### src/rtl/instr_fetch_unit.sv
// Fetch stage: issues in-order word requests, buffers responses in a small FIFO and
// hands {instr, pc} to the core. Optional misaligned-redirect check: IFETCH_MISALIGN_CHK_EN.
module instr_fetch_unit #(
  parameter logic [31:0] RESET_PC   = 32'h0000_3000,
  parameter int          FIFO_DEPTH = 4
) (
  input  logic        clk,
  input  logic        reset,
  input  logic        redirect_valid,
  input  logic [31:0] redirect_pc,
  output logic        imem_req_valid,
  input  logic        imem_req_ready,
  output logic [31:0] imem_req_addr,
  input  logic        imem_rsp_valid,
  input  logic [31:0] imem_rsp_data,
  output logic        if_valid,
  input  logic        if_ready,
  output logic [31:0] if_instr,
  output logic [31:0] if_pc,
  output logic        if_fault
);

  localparam int PTR_W = $clog2(FIFO_DEPTH);
  localparam int CNT_W = PTR_W + 1;
  localparam logic [31:0] NOP_INSTR = 32'h0000_0013;

  typedef enum logic {RUN, FAULT} state_t;

  state_t             state, state_next;
  logic [31:0]        fetch_pc;
  logic [31:0]        rsp_pc;
  logic [PTR_W-1:0]   wr_ptr, rd_ptr;
  logic [CNT_W-1:0]   count, outstanding, drop, out_next;
  logic [CNT_W:0]     inflight;
  logic [31:0]        mem_instr [FIFO_DEPTH];
  logic [31:0]        mem_pc    [FIFO_DEPTH];
  logic [31:0]        redirect_target;
  logic               req_fire, rsp_take, rsp_keep, rsp_drop, fifo_pop;

`ifdef IFETCH_MISALIGN_CHK_EN
  logic fault_valid;
  assign redirect_target = redirect_pc;
`else
  assign redirect_target = redirect_pc & 32'hFFFF_FFFC;
`endif

  assign inflight = {1'b0, count} + {1'b0, outstanding};
  assign req_fire = imem_req_valid && imem_req_ready;
  // A response with nothing outstanding is a protocol error and is ignored.
  assign rsp_take = imem_rsp_valid && (outstanding != '0);
  assign rsp_drop = rsp_take && (drop != '0);
  assign rsp_keep = rsp_take && (drop == '0) && !redirect_valid;
  assign fifo_pop = if_valid && if_ready && (state == RUN) && !redirect_valid;
  assign out_next = outstanding + CNT_W'(req_fire) - CNT_W'(rsp_take);

  // State register
  always_ff @(posedge clk) begin
    // NOTE: sequential state uses non-blocking assignments so every flop samples pre-edge values.
    if (reset) state <= RUN;
    else       state <= state_next;
  end

  // Next-state logic
  always_comb begin
    // NOTE: default assignment first so no path through this block infers a latch.
    state_next = state;
    if (redirect_valid) begin
`ifdef IFETCH_MISALIGN_CHK_EN
      state_next = (redirect_pc[1:0] != 2'b00) ? FAULT : RUN;
`else
      state_next = RUN;
`endif
    end
  end

  // Output logic; head is read combinationally from registered storage.
  always_comb begin
    imem_req_valid = !reset && (state == RUN) && (inflight < (CNT_W+1)'(FIFO_DEPTH));
    imem_req_addr  = fetch_pc;
    if_valid       = 1'b0;
    if_instr       = '0;
    if_pc          = '0;
    if_fault       = 1'b0;
    if (!reset && (state == RUN) && (count != '0)) begin
      if_valid = 1'b1;
      if_instr = mem_instr[rd_ptr];
      if_pc    = mem_pc[rd_ptr];
    end
`ifdef IFETCH_MISALIGN_CHK_EN
    // fetch_pc holds the faulting target: no requests advance it while in FAULT.
    else if (!reset && (state == FAULT) && fault_valid) begin
      if_valid = 1'b1;
      if_fault = 1'b1;
      if_instr = NOP_INSTR;
      if_pc    = fetch_pc;
    end
`endif
  end

  // Pointers, counters and PCs
  always_ff @(posedge clk) begin
    if (reset) begin
      fetch_pc    <= RESET_PC;
      rsp_pc      <= RESET_PC;
      wr_ptr      <= '0;
      rd_ptr      <= '0;
      count       <= '0;
      outstanding <= '0;
      drop        <= '0;
    end else begin
      outstanding <= out_next;
      if (redirect_valid) begin
        // Everything still outstanding after this cycle belongs to the old stream.
        fetch_pc <= redirect_target;
        rsp_pc   <= redirect_target;
        wr_ptr   <= '0;
        rd_ptr   <= '0;
        count    <= '0;
        drop     <= out_next;
      end else begin
        if (req_fire) fetch_pc <= fetch_pc + 32'd4;
        if (rsp_drop) drop <= drop - CNT_W'(1);
        if (rsp_keep) begin
          wr_ptr <= wr_ptr + PTR_W'(1);
          rsp_pc <= rsp_pc + 32'd4;
        end
        if (fifo_pop) rd_ptr <= rd_ptr + PTR_W'(1);
        case ({rsp_keep, fifo_pop})
          2'b10:   count <= count + CNT_W'(1);
          2'b01:   count <= count - CNT_W'(1);
          default: count <= count;
        endcase
      end
    end
  end

  // NOTE: FIFO storage is deliberately not reset; count gates every read of it.
  always_ff @(posedge clk) begin
    if (rsp_keep) begin
      mem_instr[wr_ptr] <= imem_rsp_data;
      mem_pc[wr_ptr]    <= rsp_pc;
    end
  end

`ifdef IFETCH_MISALIGN_CHK_EN
  always_ff @(posedge clk) begin
    if (reset)
      fault_valid <= 1'b0;
    else if (redirect_valid)
      fault_valid <= (redirect_pc[1:0] != 2'b00);
    else if ((state == FAULT) && fault_valid && if_ready)
      fault_valid <= 1'b0;
  end
`endif

endmodule

### config.mk
export PLATFORM = asap7
export DESIGN_NAME = instr_fetch_unit
export DESIGN_NICKNAME = d
export VERILOG_FILES = /design/src/rtl/instr_fetch_unit.sv
export SDC_FILE = /design/constraint.sdc
export NUM_CORES = 1
export LEC_CHECK = 0
export CELL_PAD_IN_SITES_DETAIL_PLACEMENT = 1
export CELL_PAD_IN_SITES_GLOBAL_PLACEMENT = 2
export CORE_UTILIZATION = 33
export CORNER = BC
export DETAILED_ROUTE_END_ITERATION = 12
export DONT_BUFFER_PORTS = 1
export PLACE_DENSITY = 0.74
export SLEW_MARGIN = 40
export SYNTH_ARGS = -nofsm -noshare
export SYNTH_HDL_FRONTEND = slang
export SYNTH_SLANG_ARGS = --single-unit
export TNS_END_PERCENT = 10
### constraint.sdc
# times in ps, capacitances in fF
create_clock -name clk -period 340 [get_ports clk]
set_clock_uncertainty 20 [all_clocks]
set_input_delay 17 -clock clk [delete_from_list [all_inputs] [get_ports clk]]
set_output_delay 17 -clock clk [all_outputs]
set_load 3 [all_outputs]
### asap7_excerpts/config.mk
# Some lines of asap7/config.mk
# The design's config.mk overrides what is set with ?=.
export DONT_USE_CELLS          = *x1p*_ASAP7* *xp*_ASAP7*
export DONT_USE_CELLS          += SDF* ICG*
export IO_PLACER_H             ?= M4
export IO_PLACER_V             ?= M5
export MIN_ROUTING_LAYER       ?= M2
export MIN_CLK_ROUTING_LAYER   ?= M4
export MAX_ROUTING_LAYER       ?= M7
### asap7_excerpts/tech.lef
# Some lines of asap7/lef/asap7_tech_1x_201209.lef
LAYER M1
  TYPE ROUTING ;
  DIRECTION VERTICAL ;
  PITCH 0.036 ;
  WIDTH 0.018 ;
END M1
LAYER M2
  TYPE ROUTING ;
  DIRECTION HORIZONTAL ;
  WIDTH 0.018 ;
  PITCH 0.045 0.036 ;
END M2
LAYER M3
  TYPE ROUTING ;
  DIRECTION VERTICAL ;
  PITCH 0.036 ;
  WIDTH 0.018 ;
END M3
LAYER M4
  TYPE ROUTING ;
  DIRECTION HORIZONTAL ;
  PITCH 0.048 ;
  WIDTH 0.024 ;
END M4
LAYER M5
  TYPE ROUTING ;
  DIRECTION VERTICAL ;
  PITCH 0.048 ;
  WIDTH 0.024 ;
END M5
LAYER M6
  TYPE ROUTING ;
  DIRECTION HORIZONTAL ;
  PITCH 0.064 ;
  WIDTH 0.032 ;
END M6
LAYER M7
  TYPE ROUTING ;
  DIRECTION VERTICAL ;
  PITCH 0.064 ;
  WIDTH 0.032 ;
  TYPE ROUTING ;
  DIRECTION VERTICAL ;
END M7
# Some lines of asap7/lef/asap7sc7p5t_28_R_1x_220121a.lef
SITE asap7sc7p5t
  CLASS CORE ;
  SIZE 0.054 BY 0.270 ;
END asap7sc7p5t
### asap7_excerpts/setRC.tcl
# Some lines of asap7/setRC.tcl
# Resistance in kohm and capacitance in fF, per um of wire. Final timing uses extracted values instead.
set_layer_rc -layer M2 -resistance 4.62311E-02 -capacitance 1.84542E-01
set_layer_rc -layer M3 -resistance 3.63251E-02 -capacitance 1.53955E-01
set_layer_rc -layer M4 -resistance 2.03083E-02 -capacitance 1.89434E-01
set_layer_rc -layer M5 -resistance 1.93005E-02 -capacitance 1.71593E-01
set_layer_rc -layer M6 -resistance 1.18619E-02 -capacitance 1.76146E-01
set_layer_rc -layer M7 -resistance 1.25311E-02 -capacitance 1.47030E-01
set_wire_rc -signal -resistance 3.23151E-02 -capacitance 1.73323E-01
set_wire_rc -clock -resistance 5.13971E-02 -capacitance 1.44549E-01
### asap7_excerpts/cells.lib
/* An excerpt, not the whole library; the values are those that the flow read. It holds, for a
   selection of cell families, the type with the most total area after synthesis. Some cells of the
   worst setup path after layout are included. Some of that path's arcs have their delay table, with
   only the index points near the path's slews and loads. All files have the units and conditions of
   the first. Everything else is left out. */
/* asap7/lib/NLDM/asap7sc7p5t_INVBUF_RVT_FF_nldm_220122.lib.gz */
library (asap7sc7p5t_INVBUF_RVT_FF_nldm_211120) {
  delay_model : table_lookup;
  capacitive_load_unit (1,ff);
  leakage_power_unit : "1pW";
  time_unit : "1ps";
  voltage_unit : "1V";
  input_threshold_pct_fall : 50;
  input_threshold_pct_rise : 50;
  nom_temperature : 0;
  nom_voltage : 0.77;
  output_threshold_pct_fall : 50;
  output_threshold_pct_rise : 50;
  slew_lower_threshold_pct_fall : 10;
  slew_lower_threshold_pct_rise : 10;
  slew_upper_threshold_pct_fall : 90;
  slew_upper_threshold_pct_rise : 90;
  operating_conditions (PVT_0P77V_0C) {
    process : 1;
    temperature : 0;
    voltage : 0.77;
  }
  lu_table_template (delay_template_7x7_x1) {
    variable_1 : input_net_transition;
    variable_2 : total_output_net_capacitance;
  }
  cell (BUFx24_ASAP7_75t_R) {
    area : 0.4374;
    pin (Y) {
      direction : output;
      function : "A";
      timing () {
        related_pin : "A";
        timing_sense : positive_unate;
        timing_type : combinational;
        cell_fall (delay_template_7x7_x1) {
          index_1 ("20, 40");
          index_2 ("46.08, 92.16");
          values ( \
            "29.6399, 36.8843", \
            "35.6936, 42.9291" \
          );
        }
      }
    }
    pin (A) {
      direction : input;
      capacitance : 2.60735;
    }
  }
}
/* asap7/lib/NLDM/asap7sc7p5t_OA_RVT_FF_nldm_211120.lib.gz */
library (asap7sc7p5t_OA_RVT_FF_nldm_211120) {
  lu_table_template (delay_template_7x7_x1) {
    variable_1 : input_net_transition;
    variable_2 : total_output_net_capacitance;
  }
  cell (OA211x2_ASAP7_75t_R) {
    area : 0.11664;
    pin (Y) {
      direction : output;
      function : "(A1 * B * C) + (A2 * B * C)";
      timing () {
        related_pin : "A2";
        timing_sense : positive_unate;
        timing_type : combinational;
        cell_fall (delay_template_7x7_x1) {
          index_1 ("160, 320");
          index_2 ("1.44, 2.88");
          values ( \
            "52.8442, 56.0481", \
            "70.808, 74.3536" \
          );
        }
      }
    }
    pin (A1) {
      direction : input;
      capacitance : 0.541166;
    }
    pin (A2) {
      direction : input;
      capacitance : 0.570419;
    }
    pin (B) {
      direction : input;
      capacitance : 0.437017;
    }
    pin (C) {
      direction : input;
      capacitance : 0.447261;
    }
  }
  cell (OA21x2_ASAP7_75t_R) {
    area : 0.10206;
    leakage_power () {
      value : 118.393;
    }
    pin (Y) {
      direction : output;
      function : "(A1 * B) + (A2 * B)";
      timing () {
        related_pin : "A2";
        timing_sense : positive_unate;
        timing_type : combinational;
        cell_fall (delay_template_7x7_x1) {
          index_1 ("10, 20");
          index_2 ("2.88, 5.76");
          values ( \
            "20.7219, 24.8418", \
            "23.7336, 27.8441" \
          );
        }
      }
    }
    pin (A1) {
      direction : input;
      capacitance : 0.618357;
    }
    pin (A2) {
      direction : input;
      capacitance : 0.64849;
    }
    pin (B) {
      direction : input;
      capacitance : 0.636321;
    }
  }
}
/* asap7/lib/NLDM/asap7sc7p5t_SIMPLE_RVT_FF_nldm_211120.lib.gz */
library (asap7sc7p5t_SIMPLE_RVT_FF_nldm_250407) {
  cell (NAND2x1_ASAP7_75t_R) {
    area : 0.08748;
    cell_leakage_power : 73.0228;
    leakage_power () {
      value : 73.0228;
    }
    pin (Y) {
      direction : output;
      function : "(!A) + (!B)";
    }
    pin (A) {
      direction : input;
      capacitance : 1.07898;
    }
    pin (B) {
      direction : input;
      capacitance : 1.08055;
    }
  }
}
/* asap7/lib/NLDM/asap7sc7p5t_SEQ_RVT_FF_nldm_220123.lib */
library (asap7sc7p5t_SEQ_RVT_FF_nldm_220123) {
  lu_table_template (delay_template_7x7) {
    variable_1 : input_net_transition;
    variable_2 : total_output_net_capacitance;
  }
  cell (DFFHQNx1_ASAP7_75t_R) {
    area : 0.2916;
    leakage_power () {
      value : 150.698;
    }
    pin (QN) {
      direction : output;
      function : "IQN";
    }
    pin (CLK) {
      direction : input;
      capacitance : 0.52201;
    }
    pin (D) {
      direction : input;
      capacitance : 0.62135;
    }
    ff (IQN,IQNN) {
      clocked_on : "CLK";
      next_state : "!D";
    }
  }
  cell (DFFHQNx3_ASAP7_75t_R) {
    area : 0.32076;
    pin (QN) {
      direction : output;
      function : "IQN";
      timing () {
        related_pin : "CLK";
        timing_sense : non_unate;
        timing_type : rising_edge;
        cell_fall (delay_template_7x7) {
          index_1 ("5, 10, 20, 40");
          index_2 ("5.76, 11.52");
          values ( \
            "54.5272, 62.8761", \
            "56.0784, 64.429", \
            "58.8273, 67.1793", \
            "62.7642, 71.1176" \
          );
        }
      }
    }
    pin (CLK) {
      direction : input;
      capacitance : 0.522174;
    }
    pin (D) {
      direction : input;
      capacitance : 0.621641;
    }
    ff (IQN,IQNN) {
      clocked_on : "CLK";
      next_state : "!D";
    }
  }
}
# [The excerpt's cells in the synthesized netlist]
[synth_cell_usage] cell="DFFHQNx1" n=323 area_um2=94.187
[synth_cell_usage] cell="NAND2x1" n=262 area_um2=22.920
[synth_cell_usage] cell="OA21x2" n=191 area_um2=19.493
[synth_cell_usage] cell="OA211x2" n=130 area_um2=15.163
[synth_cell_usage] cell="types not in the excerpt (36)" n=920 area_um2=79.009
[synth_cell_usage] cell="total" n=1826 area_um2=230.772

# [Cell delays on the worst setup path of the routed design]
# With extracted wires. A load is pins plus wire; the timer also models wire resistance, so a delay can differ from the table's value at that load.
[layout_launch] kind="register to output" launch_clock_arrival_ps=68.6
[layout_arcs] cell="DFFHQNx3" pins="CLK -> QN" edges="rise -> fall" wire_delay_in_ps=0.0 input_slew_ps=13.9 output_load_fF=7.48 arc_delay_ps=59.1 t_out_ps=127.7
[layout_arcs] cell="BUFx24" pins="A -> Y" edges="fall -> fall" wire_delay_in_ps=1.6 input_slew_ps=32.6 output_load_fF=79.58 arc_delay_ps=28.2 t_out_ps=157.5
[layout_arcs] cell="OA211x2" pins="A2 -> Y" edges="fall -> fall" wire_delay_in_ps=55.4 input_slew_ps=174.5 output_load_fF=0.76 arc_delay_ps=53.0 t_out_ps=265.8
[layout_arcs] cell="OA21x2" pins="A2 -> Y" edges="fall -> fall" wire_delay_in_ps=0.1 input_slew_ps=13.1 output_load_fF=4.06 arc_delay_ps=23.0 t_out_ps=288.8
[layout_capture] arrival_time_ps=289.6 required_ps=303.0 path_slack_ps=13.4

==> flow_summary.yaml <==
run_status:
  run_status: "finished clean"
placement:
  place_area_um2: 231
  post-dp-hpwl_mm: 3.68
  port_buffers: 0
  pre_cts_slack_ps: 47.6
  dpl.cell_count: 1962
  routabilityCongestion: 0.544
finish:
  num_antenna_cells: 0
  fin_area_um2: 274
  num-nets-final: 2291
  utilization_pct: 39.6
  drive_gt1_share_pct: 46.8
  stdcell_count: 2476
  fill_cells: 4288
  syn_to_final_growth_pct: 18.8
detailed_routing:
  drt-m2-wl_mm: 2.46
  initialDrtViolationCount: 356
  vias_per_cell: 7.11
  drt-total-wl_mm: 6.05
  wl_m4_um: 492
  routed.top_layer: "M5"
  drc_errors: 0
  ant_nets: 0
  firstDrtPassIters: 4
  wl_per_cell_um: 2.44
  wl_m3_mm: 3.00
  dr_total_vias: 17600
synth:
  syn_inst: 1826
  async_flop_share_pct: 0
  ys_ff_latch: 323
  synth_area_um2: 231
  ys_types: 40
  yosys_warnings: 1
  ys_seq_area_share_pct: 40.8
  syn_area_per_cell_um2: 0.126
  ys.flop_type: "DFFHQNx1"
pwr:
  internal_power_mw: 3.17
  max-vdd-ir-drop_mv: 7.00
  power_switching_mw: 1.26
  power_frac_seq_pct: 46.5
  leakagePower_nw: 191
  power_density_nw_per_um2: 16200
  pwr-share-comb_pct: 27.8
  clock_power_share_pct: 25.7
  power_mw: 4.43
  p_sw_share_pct: 28.4
floorplanning:
  rows: 97
  dieArea_um2: 809
  start_util_pct: 33.4
  die_w_um: 28.4
  num_io_pins: 169
  core-area_um2: 692
  die_h_um: 28.4
clocking:
  clock_latency_ps: 70
  cts_buffers: 19
  root_buffer: "BUFx8"
  cts.sinks: 323
  clk_pin_slew_ps: 15
  cts_buffer_depth: 3
  h-tree-depth: 1
  tritoncts: "built"
sta:
  tightest_slew_ps: 176
  max_freq_mhz: 3060
  finalSetupViolations: 0
  hold_viol: 0
  rsz0062_at_grt: "false"
  fin_ws_ps: 13.4
  fin_setup_tns_ps: 0
  drv_slew: 0
  fin_hold_ws_ps: 2.38
  slew_headroom_pct: 45.1
  period_minus_slack_ps: 327
  fin_crit_sh_pct: 96.1
setup_path:
  cp_data_arrival_time_ps: 290
  end_kind: "primary output"
  critPathLaunchType: "flop"
  crit_fanout: 82
  crit_type: "reg -> out"
  cp.required_ps: 303
global_routing:
  grt_pass1_vias: 16700
  grt_overflow_total: 0
  grt_max_degree: 83
  grt_pass1_wl_mm: 9.01
  track_usage_pct: 8.65
worst_hold_path:
  min_path_type: "in -> reg"
run:
  cap_violations: 0
-- what timing repair did --
action                     4_1_cts  5_1_grt
setup buffers                    0        4
gates resized for setup          0        0
setup endpoints to repair        0       15
hold buffers                   402       74
hold endpoints to repair       249       58
-- cells by family after synthesis --
kind of cell / synth area share (%)
fa+ha+maj: 0.145
buf+inv: 8.72
flops: 40.8
compound gates: 26.2
xor+xnor: 1.53
simple gates: 22.6
other cells: 0.0190
-- synth_stat cells (8+ instances only) --
cell | number | area, µm²
NOR2x1 | 47 | 4.11
OA21x2 | 191 | 19.5
INVx1 | 194 | 8.49
OR5x1 | 16 | 1.87
AND2x2 | 111 | 9.71
NAND2x1 | 262 | 22.9
OAI21x1 | 10 | 1.17
AND3x1 | 25 | 2.19
AO22x1 | 11 | 1.44
OR4x1 | 34 | 3.47
OR3x1 | 44 | 3.85
AO21x1 | 119 | 10.4
AND4x1 | 8 | 0.816
DFFHQNx1 | 323 | 94.2
XNOR2x2 | 16 | 2.57
BUFx3 | 14 | 1.22
BUFx2 | 134 | 9.77
AO31x2 | 9 | 2.10
AO32x1 | 28 | 3.27
AOI21x1 | 44 | 5.13
OR2x2 | 13 | 1.14
OA211x2 | 130 | 15.2
-- layout by cell type, fill, tap and decap left out, types with 4 or more instances in the layout --
cell        n
AND2x2    111
AND3x1     22
AND4x1      8
AND5x1      7
AO21x1    119
AO221x1     6
AO22x1     11
AO31x2      9
AO32x1     28
AOI21x1    44
BUFx12      4
BUFx16f    16
BUFx2     477
BUFx3      29
BUFx6f     15
DFFHQNx1  322
INVx1     194
INVx5       4
NAND2x1   262
NOR2x1     46
OA211x2   130
OA21x2    191
OAI21x1    10
OR2x2      13
OR3x1      44
OR4x1      33
OR5x1      16
TIELOx1     5
XNOR2x2    16
XOR2x2      6
-- worst paths after layout --
| kind | startpoint | endpoint | slack (ps) | cells past startpoint |
|---|---|---|---|---|
| hold reg to reg | mem_pc[0][11] | mem_pc[0][11] | 18 | 1 |
| setup / recovery | flop | if_instr[17] | 13 | 3 |
| setup reg to reg | outstanding[1] | mem_instr[0][19] | 39 | 7 |
| hold / removal | redirect_pc[27] | rsp_pc[27] | 2 | 7 |
-- final cells by class --
type / count / area (µm²) / area share (%)
multi-input cells: 1155 / 117 / 42.5
flip-flops and latches: 323 / 94.2 / 34.4
repair buffers: 521 / 39.9 / 14.5
inverters: 195 / 8.54 / 3.12
well taps: 243 / 7.09 / 2.58
clock buffers: 25 / 6.78 / 2.47
clock inverters: 9 / 0.933 / 0.340
tie cells: 5 / 0.219 / 0.0798
-- flip-flops by register name, summed over array words and instances, names as in the netlist, named ones only --
| signal | flops |
|---|---|
| mem_instr | 128 |
| rd_ptr | 2 |
| mem_pc | 120 |
| outstanding | 3 |
| wr_ptr | 2 |
| rsp_pc | 30 |
| count | 3 |
| imem_req_addr | 30 |
| drop | 3 |
-- power groups by stage --
| stage | combinational (mW) | clock, mW | sequential (mW) |
|---|---|---|---|
| 2_1_floorplan | 0.936 | 0 | 2.08 |
| 3_3_place_gp | 0.974 | 0 | 2.11 |
| 3_5_place_dp | 0.987 | 0 | 2.11 |
| 4_1_cts | 1.21 | 1.16 | 2.07 |
| 5_1_grt | 1.29 | 1.20 | 2.08 |
| 6_report | 1.23 | 1.14 | 2.06 |
-- critical path, cell delays in order (launching register included) --
cell      delay, ps
DFFHQNx3         59
BUFx24           28
OA211x2          53
OA21x2           23
-- routing by layer --
| metal | global-route usage, % | up-vias |
|---|---|---|
| M5 | 0.943 | 0 |
| M6 | 0 | 0 |
| M2 | 20.2 | 9790 |
| M1 | - | 6936 |
| M7 | 0 | - |
| M3 | 18.4 | 786 |
| M4 | 2.31 | 102 |
No activity file was read; power rests on OpenSTA's default activity.
